`src/rtl/mult_div_unit.sv`:
```
// mult_div_unit: iterative one-bit-per-cycle HI/LO multiply/divide unit with MTHI/MTLO writes
module mult_div_unit #(
   parameter int WIDTH = 32
) (
   input  logic             clk,
   input  logic             rst,
   input  logic             start,
   input  logic [1:0]       op,
   input  logic [WIDTH-1:0] A,
   input  logic [WIDTH-1:0] B,
   input  logic             hi_we,
   input  logic             lo_we,
   input  logic [WIDTH-1:0] wdata,
   output logic             busy,
   output logic             done,
   output logic [WIDTH-1:0] hi,
   output logic [WIDTH-1:0] lo
);
   localparam int CW = $clog2(WIDTH);
   typedef enum logic [1:0] {IDLE, RUN, FIXUP} state_t;
   state_t state_q, state_d;
   logic [2*WIDTH-1:0] acc_q, acc_d, prod_fix;
   logic [WIDTH-1:0] m_q, m_d, hi_q, hi_d, lo_q, lo_d, abs_a, abs_b, q_fix, r_fix;
   logic [CW-1:0] cnt_q, cnt_d;
   logic div_q, div_d, neg_lo_q, neg_lo_d, neg_hi_q, neg_hi_d, done_q, done_d;
   logic sgn, sa, sb;
   logic [WIDTH:0] sum, trial, diff;
   always_comb begin
      sgn = ~op[0];
      sa = sgn & A[WIDTH-1];
      sb = sgn & B[WIDTH-1];
      abs_a = sa ? -A : A;
      abs_b = sb ? -B : B;
      sum = {1'b0, acc_q[2*WIDTH-1:WIDTH]} + {1'b0, {WIDTH{acc_q[0]}} & m_q};
      trial = acc_q[2*WIDTH-1:WIDTH-1];
      diff = trial - {1'b0, m_q};
      prod_fix = neg_lo_q ? -acc_q : acc_q;
      q_fix = neg_lo_q ? -acc_q[WIDTH-1:0] : acc_q[WIDTH-1:0];
      r_fix = neg_hi_q ? -acc_q[2*WIDTH-1:WIDTH] : acc_q[2*WIDTH-1:WIDTH];
      state_d = state_q;
      acc_d = acc_q;
      m_d = m_q;
      cnt_d = cnt_q;
      div_d = div_q;
      neg_lo_d = neg_lo_q;
      neg_hi_d = neg_hi_q;
      done_d = 1'b0;
      hi_d = (state_q == IDLE && hi_we) ? wdata : hi_q;
      lo_d = (state_q == IDLE && lo_we) ? wdata : lo_q;
      if (state_q == IDLE && start) begin
         div_d = op[1];
         neg_lo_d = sa ^ sb;
         neg_hi_d = sa;
         m_d = op[1] ? abs_b : abs_a;
         acc_d = {{WIDTH{1'b0}}, op[1] ? abs_a : abs_b};
         cnt_d = CW'(WIDTH - 1);
         state_d = RUN;
         if (op[1] && B == '0) begin
            acc_d = {A, {WIDTH{1'b1}}};
            neg_lo_d = 1'b0;
            neg_hi_d = 1'b0;
            state_d = FIXUP;
         end
      end else if (state_q == RUN) begin
         acc_d = div_q ? {diff[WIDTH] ? trial[WIDTH-1:0] : diff[WIDTH-1:0], acc_q[WIDTH-2:0], ~diff[WIDTH]}
                       : {sum, acc_q[WIDTH-1:1]};
         cnt_d = cnt_q - 1'b1;
         state_d = (cnt_q == '0) ? FIXUP : RUN;
      end else if (state_q == FIXUP) begin
         hi_d = div_q ? r_fix : prod_fix[2*WIDTH-1:WIDTH];
         lo_d = div_q ? q_fix : prod_fix[WIDTH-1:0];
         done_d = 1'b1;
         state_d = IDLE;
      end
   end
   always_ff @(posedge clk) begin
      if (rst) begin
         state_q <= IDLE;
         acc_q <= '0;
         m_q <= '0;
         cnt_q <= '0;
         div_q <= 1'b0;
         neg_lo_q <= 1'b0;
         neg_hi_q <= 1'b0;
         done_q <= 1'b0;
         hi_q <= '0;
         lo_q <= '0;
      end else begin
         state_q <= state_d;
         acc_q <= acc_d;
         m_q <= m_d;
         cnt_q <= cnt_d;
         div_q <= div_d;
         neg_lo_q <= neg_lo_d;
         neg_hi_q <= neg_hi_d;
         done_q <= done_d;
         hi_q <= hi_d;
         lo_q <= lo_d;
      end
   end
   assign busy = (state_q != IDLE);
   assign done = done_q;
   assign hi = hi_q;
   assign lo = lo_q;
endmodule

```
`config.mk`:
```
export PLATFORM = asap7
export DESIGN_NAME = mult_div_unit
export DESIGN_NICKNAME = d
export VERILOG_FILES = /design/src/rtl/mult_div_unit.sv
export SDC_FILE = /design/constraint.sdc
export NUM_CORES = 1
export LEC_CHECK = 0
export ABC_AREA = 0
export BUFFER_PORTS_ARGS = -buffer_cell BUFx3_ASAP7_75t_R
export CORE_ASPECT_RATIO = 1.1
export CORE_UTILIZATION = 50
export CORNER = WC
export CTS_BUF_LIST = BUFx4_ASAP7_75t_R
export DETAILED_ROUTE_END_ITERATION = 16
export PLACE_DENSITY_LB_ADDON = 0.08
export SLEW_MARGIN = 20
export SYNTH_ARGS = -nofsm -noshare
export SYNTH_HDL_FRONTEND = slang
export SYNTH_SLANG_ARGS = --single-unit
```
`constraint.sdc`:
```
# times in ps, capacitances in fF
create_clock -name clk -period 860 [get_ports clk]
set_input_delay 172 -clock clk [delete_from_list [all_inputs] [get_ports clk]]
set_output_delay 172 -clock clk [all_outputs]
set_load 1 [all_outputs]
```
==> results of run 1 <==
[worst max path at each step]
stage | endpoint | slack, ps | depth (start not counted)
floorplan | acc_q[61] | 3 | 18
global placement | acc_q[28] | 28 | 12
detailed placement | acc_q[28] | 21 | 12
CTS | acc_q[62] | 77 | 14
global route | acc_q[62] | 53 | 14
finish | acc_q[59] | 70 | 12
[cell type report]
type	instances	area [µm²]
clock buffers	18	1.84
inverters	143	6.33
clock inverters	12	1.56
fillers	3121	251
flip-flops and latches	171	49.9
repair buffers	294	24.8
multi-input cells	1806	202
well taps	180	5.25
[cells by family (layout without fill, tap and decap cells)]
group,count (synthesis),after routing,synth area share
AOI/OAI and AO/OA,792,792,0.328
and+or+nand+nor,711,711,0.234
buffers and inverters,368,467,0.0838
xor gates and xnor gates,259,259,0.152
DFF,171,171,0.182
adders and majority gates,44,44,0.0216
[sequential cells by signal, summed over array words and instances, names as in the netlist]
register  count
acc_q        64
neg_hi_q      1
lo           32
m_q          32
state_q       2
hi           32
div_q         1
neg_lo_q      1
cnt_q         5
done          1
[power by group]
group	switching [mW]	total (mW)	internal, mW
logic	0.537	1.12	0.576
clock network	0.0735	0.110	0.0360
registers	0.0589	0.323	0.264
[worst max-delay path, delay by kind of cell, from the launching register on]
kind,cells,cell delay (ps)
flops,1,132
simple gates,3,106
xor+xnor,2,168
compound gates,6,287
buf+inv,1,71
[cells in the mapped netlist, drive strengths merged (52+ instances only)]
library cell    n  area (µm²)
INV           143        6.25
OA21          179        18.3
OA211          71        8.28
AO21          260        22.7
OR3            68        5.95
XOR2           62        9.94
XNOR2         197        31.6
NOR2          166        14.5
OR2            52        4.55
NAND2          93        8.14
AND3           73        6.39
AND2          194        17.0
BUF           225        16.7
DFFHQN        171        49.9
AO221          57        8.31
[layer usage]
metal | part of all wire | routed length [µm]
M7 | 0.00035 | 3
M6 | 0 | 0
M5 | 0.037 | 321
M4 | 0.11 | 921
M3 | 0.51 | 4340
M2 | 0.35 | 2990
[stage by stage]
step                      utilization  setup WS, ps  total power, mW  hold slack, ps
after global placement          0.530          27.5             1.43             102
after CTS                       0.536          77.3             1.54            88.9
after global routing            0.537          52.6             1.59            83.5
final                           0.537          69.5             1.55            96.0
after detailed placement        0.530          21.2             1.43             104
after floorplan                     -          2.95             1.25            95.3
==> impl_metrics.py, run 1 <==
metrics = {
    "outcome": {
        "status": "finished, final reports clean",
    },
    "placed_design": {
        "place_inst": 2592,
        "port_buffers": 168,
        "place_congestion": 0.636,
        "dpl-instance-area_um2": 287,
        "hpwl_um": 6760,
    },
    "cells_and_area": {
        "finalNonFillerCells": 2624,
        "diodes": 0,
        "syn_to_final_growth_pct": 6.18,
        "final_cell_mix": "257 x AO21x1, 194 x XNOR2x2, 193 x AND2x2",
        "drive_gt1_frac": 0.471,
        "final_common_cell": "AO21x1",
        "final_area_um2": 291,
        "final_nets": 2538,
    },
    "sta": {
        "period_share": 0.919,
        "hold_viol": 0,
        "tightest_slew_ps": 251,
        "grt_setup_unrepaired": "no",
        "tns_ps": 0,
        "slew-limit-headroom": 0.217,
        "finalSetupViolations": 0,
        "min_period_ps": 790,
        "slew_violations": 0,
        "finClkSkew_ps": 11.7,
        "fmax_mhz": 1270,
    },
    "floorplan": {
        "die_y_um": 26.6,
        "placementRows": 90,
        "start_util": 0.506,
        "top_level_ports": 169,
        "core_um2": 542,
        "die-area_um2": 646,
        "fp.dieW_um": 24.3,
    },
    "hold_path": {
        "whs_path_depth": 3,
        "min_path_type": "input port to register",
        "hp-start": "A[20]",
        "worstHoldEndpoint": "acc_q[52]",
    },
    "worst_setup_path": {
        "r2r-start": "acc_q[49]",
        "r2r_cells": 12,
        "arrival_ps": 897,
        "crit_slowest_cell": "DFFHQNx1",
        "cp_max_fo": 22,
        "r2r_end": "acc_q[59]",
        "worst-setup-path-type": "register to register",
        "r2r_setup_slack_ps": 70,
        "crit_path_end_kind": "register",
        "worst_ep_required_time_ps": 967,
        "crit_chain": "XNOR2x2, AND2x2, AO32x1, AOI211x1, OA222x2, OA31x2, XOR2x2, BUFx3, OR3x1, OA21x2, OA211x2, NOR2x1",
        "startpoint_type": "register",
        "cp-startpoint": "acc_q[49]",
        "cpPeakStageDelay_ps": 132,
    },
    "power": {
        "power_density_nw_per_um2": 5320,
        "p_leak_nw": 3640,
        "vdd.ir_drop.worst_mv": 2.70,
    },
    "synthesis": {
        "syn_area_um2": 274,
        "async_flop_share": 0,
        "yosys_register_bits": 171,
        "synth.avg_cell_area_um2": 0.117,
        "yosysWarnings": 1,
        "ys.flop_type": "DFFHQNx1",
        "ys_seq_area_frac": 0.182,
        "syn_inst": 2345,
        "ys_types": 43,
        "syn_nets": 2450,
    },
    "drt": {
        "routedWlPerCell_um": 3.27,
        "drtAntennaViolNets": 0,
        "drcViolationCount": 0,
        "firstDrtPassIters": 6,
        "routed_wirelength_um": 8580,
        "vias_per_cell": 8.80,
        "num_vias": 23092,
        "drt_iter0_drc": 546,
    },
    "global_route": {
        "first_global_vias": 19994,
        "grt_pass1_wl_um": 12200,
        "grt_use_m4": 0.0389,
        "grt_usage": 0.156,
        "grt_max_degree": 66,
        "globalRoutem2Util": 0.340,
        "grtUsagem3": 0.332,
        "grt_overflow_total": 0,
        "busiest_layer": "M2",
    },
    "clocking": {
        "path_clk_slew_ps": 44,
        "cts-root-buf": "BUFx4",
        "cts_tree": "built",
        "cts.sinks": 171,
        "cts.htree.levels": 4,
        "cts_setup_buffers": 0,
        "clk_path_buf_depth": 2,
        "clock_latency_ps": 129,
        "postCtsHoldBufs": 0,
        "numCtsBuffers": 17,
        "cts_resized": 0,
    },
    "flow_run": {
        "maxCapViolations": 0,
    },
}
(Power assumes the default switching activity.)
==> inputs of run 2 (changes only) <==
--- a/config.mk
+++ b/config.mk
@@ -12,7 +12,7 @@
 export CORNER = WC
 export CTS_BUF_LIST = BUFx4_ASAP7_75t_R
 export DETAILED_ROUTE_END_ITERATION = 16
-export PLACE_DENSITY_LB_ADDON = 0.08
+export PLACE_DENSITY_LB_ADDON = 0.2
 export SLEW_MARGIN = 20
 export SYNTH_ARGS = -nofsm -noshare
 export SYNTH_HDL_FRONTEND = slang
==> run 2 against run 1 <==
Core utilization about the same; sequential cell count unchanged; critical path type unchanged; routed wire length shrank 4.8%; cell count down 0.19%; maximum frequency fell by 1.6%; die area unchanged; highest routed layer unchanged.
==> impl_metrics.py, run 2 (synthesis results as in run 1) <==
metrics = {
    "outcome": {
        "status": "finished, final reports clean",
    },
    "drt": {
        "num_vias": 22998,
        "drtAntennaViolNets": 0,
        "drcViolationCount": 0,
        "dr_wl_m4_um": 989,
        "wl_m2_um": 2740,
        "vias_per_cell": 8.78,
        "firstDrtPassIters": 4,
        "wl_m3_um": 4150,
        "routed_wirelength_um": 8170,
        "top_layer": "M7",
        "routedWlPerCell_um": 3.12,
        "drt_iter0_drc": 602,
    },
    "clocking": {
        "cts_tree": "built",
        "postCtsHoldBufs": 0,
        "cts.sinks": 171,
        "clk_path_buf_depth": 2,
        "cts.htree.levels": 4,
        "clock_latency_ps": 129,
        "cts-root-buf": "BUFx4",
        "cts_resized": 0,
        "path_clk_slew_ps": 49,
        "numCtsBuffers": 17,
        "cts_setup_buffers": 0,
    },
    "sta": {
        "finClkSkew_ps": 10.5,
        "hold_viol": 0,
        "period_share": 0.934,
        "finalSetupViolations": 0,
        "finalWorstSetupSlack_ps": 56.7,
        "min_period_ps": 803,
        "slew-limit-headroom": 0.0515,
        "fmax_mhz": 1240,
        "grt_setup_unrepaired": "no",
        "tns_ps": 0,
        "whs_ps": 82.6,
        "slew_violations": 0,
        "tightest_slew_ps": 304,
    },
    "floorplan": {
        "top_level_ports": 169,
        "fp.dieW_um": 24.3,
        "core_um2": 542,
        "die_y_um": 26.6,
        "start_util": 0.506,
        "die-area_um2": 646,
        "placementRows": 90,
    },
    "cells_and_area": {
        "syn_to_final_growth_pct": 6.20,
        "final_common_cell": "AO21x1",
        "regMostFlops": "acc_q",
        "final_cell_mix": "257 x AO21x1, 194 x XNOR2x2, 193 x AND2x2",
        "fillers": 2969,
        "drive_gt1_frac": 0.470,
        "seq_area_um2": 49.9,
        "diodes": 0,
        "multiInputGateArea_um2": 202,
        "final_nets": 2531,
        "largest_reg_flops": 64,
    },
    "global_route": {
        "first_global_vias": 20149,
        "grt_overflow_total": 0,
        "grt_pass1_wl_um": 11700,
        "grt_max_degree": 69,
        "grt_usage": 0.149,
    },
    "worst_setup_path": {
        "crit_path_end_kind": "register",
        "cpPeakStageDelay_ps": 123,
        "startpoint_type": "register",
        "crit_slowest_cell": "XOR2x2",
        "crit_buf_inv": 2,
        "worst_ep_required_time_ps": 987,
        "worst-setup-path-type": "register to register",
        "cp_max_fo": 27,
        "critPathTopFamily": "compound AO/OA/AOI/OAI gates",
        "crit_chain": "INVx1, AND2x2, FAx1, MAJx2, MAJx2, AO21x1, AOI221x1, OA31x2, XOR2x2, BUFx3, OAI21x1, AO21x1, OA211x2, OA21x2",
        "arrival_ps": 930,
    },
    "placed_design": {
        "port_buffers": 168,
        "hpwl_um": 6430,
        "post-place-ws_ps": 25.6,
        "place_congestion": 0.653,
    },
    "flow_run": {
        "maxCapViolations": 0,
    },
    "power": {
        "p_leak_nw": 3630,
        "power_density_nw_per_um2": 5280,
        "vdd.ir_drop.worst_mv": 2.84,
    },
    "hold_path": {
        "min_path_type": "input port to register",
    },
}
==> run 2: cell count changes in the layout (fill, tap and decap cells not counted), moves of 3 or more <==
cell,change
BUFx2,-9
INVx5,+4
INVx2,+3
INVx4,-3
==> run 2: worst paths after layout <==
kind,to,depth (start not counted),start,slack (ps)
hold / removal,acc_q[34],3,A[2],83
setup reg to reg,acc_q[62],14,m_q[0],57
setup / recovery,acc_q[62],14,m_q[0],57
hold reg to reg,m_q[17],1,m_q[17],105
==> run 2: cell type report <==
| class | count | share of cell area |
|---|---|---|
| clock buffer | 18 | 0.00631 |
| clock inverter | 14 | 0.00746 |
| tap | 180 | 0.0180 |
| timing repair buffer | 287 | 0.0834 |
| inverter | 143 | 0.0217 |
| sequential | 171 | 0.171 |
| multi-input combinational | 1806 | 0.692 |
==> run 2: worst register-to-register path, delay by kind of cell (launching register included) <==
family	cells	stage delay, ps
compound gates	7	304
xor+xnor	1	123
fa+ha+maj	3	142
buf+inv	2	108
flops	1	90
simple gates	1	38
==> run 2: stage by stage <==
stage	total power, mW	utilization	cell area [µm²]	std cells
after floorplan	1.25	-	274	2345
after global placement	1.41	0.529	287	2585
after detailed placement	1.41	0.529	287	2585
after CTS	1.52	0.537	291	2617
after global routing	1.58	0.538	291	2619
final	1.54	0.538	291	2619
==> run 2: metal layers <==
layer,vias to the layer above,GRT usage
M2,12673,0.322
M7,-,0.000346
M4,209,0.0358
M1,8376,-
M3,1730,0.322
M6,4,0
M5,6,0.0390
==> run 2: report_power, final <==
part	total [mW]	internal, mW	leakage (nW)	switching, mW
sequential	0.325	0.264	470	0.0604
combinational	1.10	0.574	3110	0.522
clock	0.115	0.0375	52.5	0.0770
==> inputs of run 3 (changes only) <==
--- a/config.mk
+++ b/config.mk
@@ -13,6 +13,7 @@
 export CTS_BUF_LIST = BUFx4_ASAP7_75t_R
 export DETAILED_ROUTE_END_ITERATION = 16
 export PLACE_DENSITY_LB_ADDON = 0.2
+export RECOVER_POWER = 50
 export SLEW_MARGIN = 20
 export SYNTH_ARGS = -nofsm -noshare
 export SYNTH_HDL_FRONTEND = slang
==> constraint.sdc (replaced) <==
# times in ps, capacitances in fF
create_clock -name clk -period 700 [get_ports clk]
set_input_delay 140 -clock clk [delete_from_list [all_inputs] [get_ports clk]]
set_output_delay 140 -clock clk [all_outputs]
set_load 1 [all_outputs]
==> run 3 against run 2 <==
The flow now finishes with violations (max-slew violations, negative setup slack); worst setup slack lost 94 ps; sequential power grew 18%; count of clock-buffer cells in the layout shrank 1; non-clock buffer count grew 186; total power grew 30%; cell area grew 5.1%; sequential share of layout area shrank 0.83 points; routed wire length grew 2.0%; global-route usage grew 0.29 points; maximum frequency grew 9.0%; register-to-register slack lost 94 ps; critical endpoint is now acc_q[63]; highest routed layer is now M6.
==> impl_metrics.py, run 3 (synthesis results as in run 1) <==
metrics = {
    "outcome": {
        "status": "finished with violations",
        "failed_checks": "max-slew violations, negative setup slack",
    },
    "power": {
        "p_leak_nw": 3920,
        "power_density_nw_per_um2": 6520,
        "vdd.ir_drop.worst_mv": 3.61,
    },
    "sta": {
        "hold_viol": 0,
        "tightest_slew_ps": 426,
        "fmax_mhz": 1360,
        "period_share": 1.05,
        "slew-limit-headroom": -0.330,
        "finClkSkew_ps": 11.4,
        "slew_violations": 108,
        "grt_setup_unrepaired": "yes",
        "finalSetupViolations": 24,
        "finalWorstSetupSlack_ps": -37.0,
        "tns_ps": -341,
        "min_period_ps": 737,
    },
    "clocking": {
        "path_clk_slew_ps": 45,
        "cts_tree": "built",
        "cts.htree.levels": 4,
        "numCtsBuffers": 17,
        "cts-root-buf": "BUFx4",
        "postCtsHoldBufs": 0,
        "cts.sinks": 171,
        "clk_path_buf_depth": 2,
        "clock_latency_ps": 129,
    },
    "worst_setup_path": {
        "critPathTopFamily": "simple AND/OR/NAND/NOR gates",
        "crit_slowest_cell": "BUFx2",
        "crit_path_end_kind": "register",
        "cp-startpoint": "state_q[1]",
        "r2r_setup_slack_ps": -37,
        "worst_ep_required_time_ps": 824,
        "worst-setup-path-type": "register to register",
        "r2r_end": "acc_q[63]",
        "crit_cells": 6,
        "endpoint": "acc_q[63]",
        "crit_buf_inv": 1,
        "arrival_ps": 861,
        "r2r_cells": 6,
        "cp_max_fo": 61,
        "cpPeakStageDelay_ps": 181,
        "startpoint_type": "register",
        "r2r-start": "state_q[1]",
        "crit_chain": "AND3x1, BUFx2, NOR2x1, AND5x1, OA21x2, OR3x1",
    },
    "cells_and_area": {
        "regMostFlops": "acc_q",
        "final_common_cell": "BUFx2",
        "largest_reg_flops": 64,
        "final_cell_mix": "315 x BUFx2, 255 x AO21x1, 194 x XNOR2x2",
        "final_nets": 2718,
        "final_area_um2": 306,
        "syn_to_final_growth_pct": 11.6,
        "drive_gt1_frac": 0.509,
        "diodes": 0,
    },
    "drt": {
        "routedWlPerCell_um": 2.97,
        "drtAntennaViolNets": 0,
        "vias_per_cell": 8.44,
        "num_vias": 23670,
        "drcViolationCount": 0,
        "routed_wirelength_um": 8330,
        "drt_iter0_drc": 582,
        "firstDrtPassIters": 5,
    },
    "placed_design": {
        "port_buffers": 168,
        "hpwl_um": 6640,
        "place_congestion": 0.647,
        "dpl-instance-area_um2": 300,
    },
    "global_route": {
        "grt_pass1_wl_um": 12000,
        "grt_max_degree": 66,
        "grt_usage": 0.152,
        "first_global_vias": 20779,
        "grt_overflow_total": 0,
    },
    "floorplan": {
        "fp.dieW_um": 24.3,
        "placementRows": 90,
        "top_level_ports": 169,
        "start_util": 0.506,
        "core_um2": 542,
        "die-area_um2": 646,
        "die_y_um": 26.6,
    },
    "flow_run": {
        "maxCapViolations": 0,
    },
    "hold_path": {
        "min_path_type": "input port to register",
    },
}
run 3: cell type report:
cell class	count	area, µm²
Tap cell	180	5.25
Fill cell	2981	236
Clock buffer	17	1.74
Timing Repair Buffer	473	38.5
Sequential cell	171	49.9
Multi-Input combinational cell	1807	202
Clock inverter	14	2.17
Inverter	143	6.31
run 3: through the flow:
step	util	setup slack (ps)	hold WS [ps]	instances	power (mW)
2_1_floorplan	-	-84.4	95.3	2345	1.55
3_3_place_gp	0.554	-40.4	102	2754	1.79
3_5_place_dp	0.554	-41.5	102	2754	1.80
4_1_cts	0.564	-18.4	53.3	2796	1.95
5_1_grt	0.565	-41.7	45.8	2805	2.05
6_report	0.565	-37.0	59.3	2805	2.00
run 3: worst min-delay path: stages:
cell and delay, ps:
BUFx3 25, AOI21x1 22, AOI221x1 22
run 3: how the worst min path moves through the flow:
| stage | startpoint | end | slack (ps) | cells past startpoint |
|---|---|---|---|---|
| after floorplan | m_q[0] | m_q[0] | 95 | 1 |
| after global placement | m_q[2] | m_q[2] | 102 | 1 |
| after detailed placement | m_q[2] | m_q[2] | 102 | 1 |
| after CTS | A[6] | acc_q[38] | 53 | 3 |
| after global routing | A[6] | acc_q[38] | 46 | 3 |
| final | A[6] | acc_q[38] | 59 | 3 |
run 3: per-layer routing:
metal | part of all wire | track usage | routed length (µm) | vias to the layer above
M5 | 0.034 | 0.0401 | 284 | 4
M6 | 0.00048 | 0 | 4 | 0
M3 | 0.51 | 0.328 | 4230 | 1670
M4 | 0.12 | 0.0337 | 973 | 205
M2 | 0.34 | 0.331 | 2840 | 13042
M1 | - | - | - | 8749
M7 | 0 | 0 | 0 | -
run 3: where the power goes:
group	total, mW	internal (mW)	leakage [nW]	switching, mW
logic	1.47	0.786	3400	0.685
clock network	0.139	0.0445	51.8	0.0948
registers	0.384	0.324	470	0.0597
total	2.00	1.15	3920	0.839
run 3: repair_timing:
action                     in CTS  in global routing
setup endpoints to repair      38                 40
gates resized for setup         8                 18
cloned                          1                  0
setup buffers                  10                  5
pin swaps                      18                 34
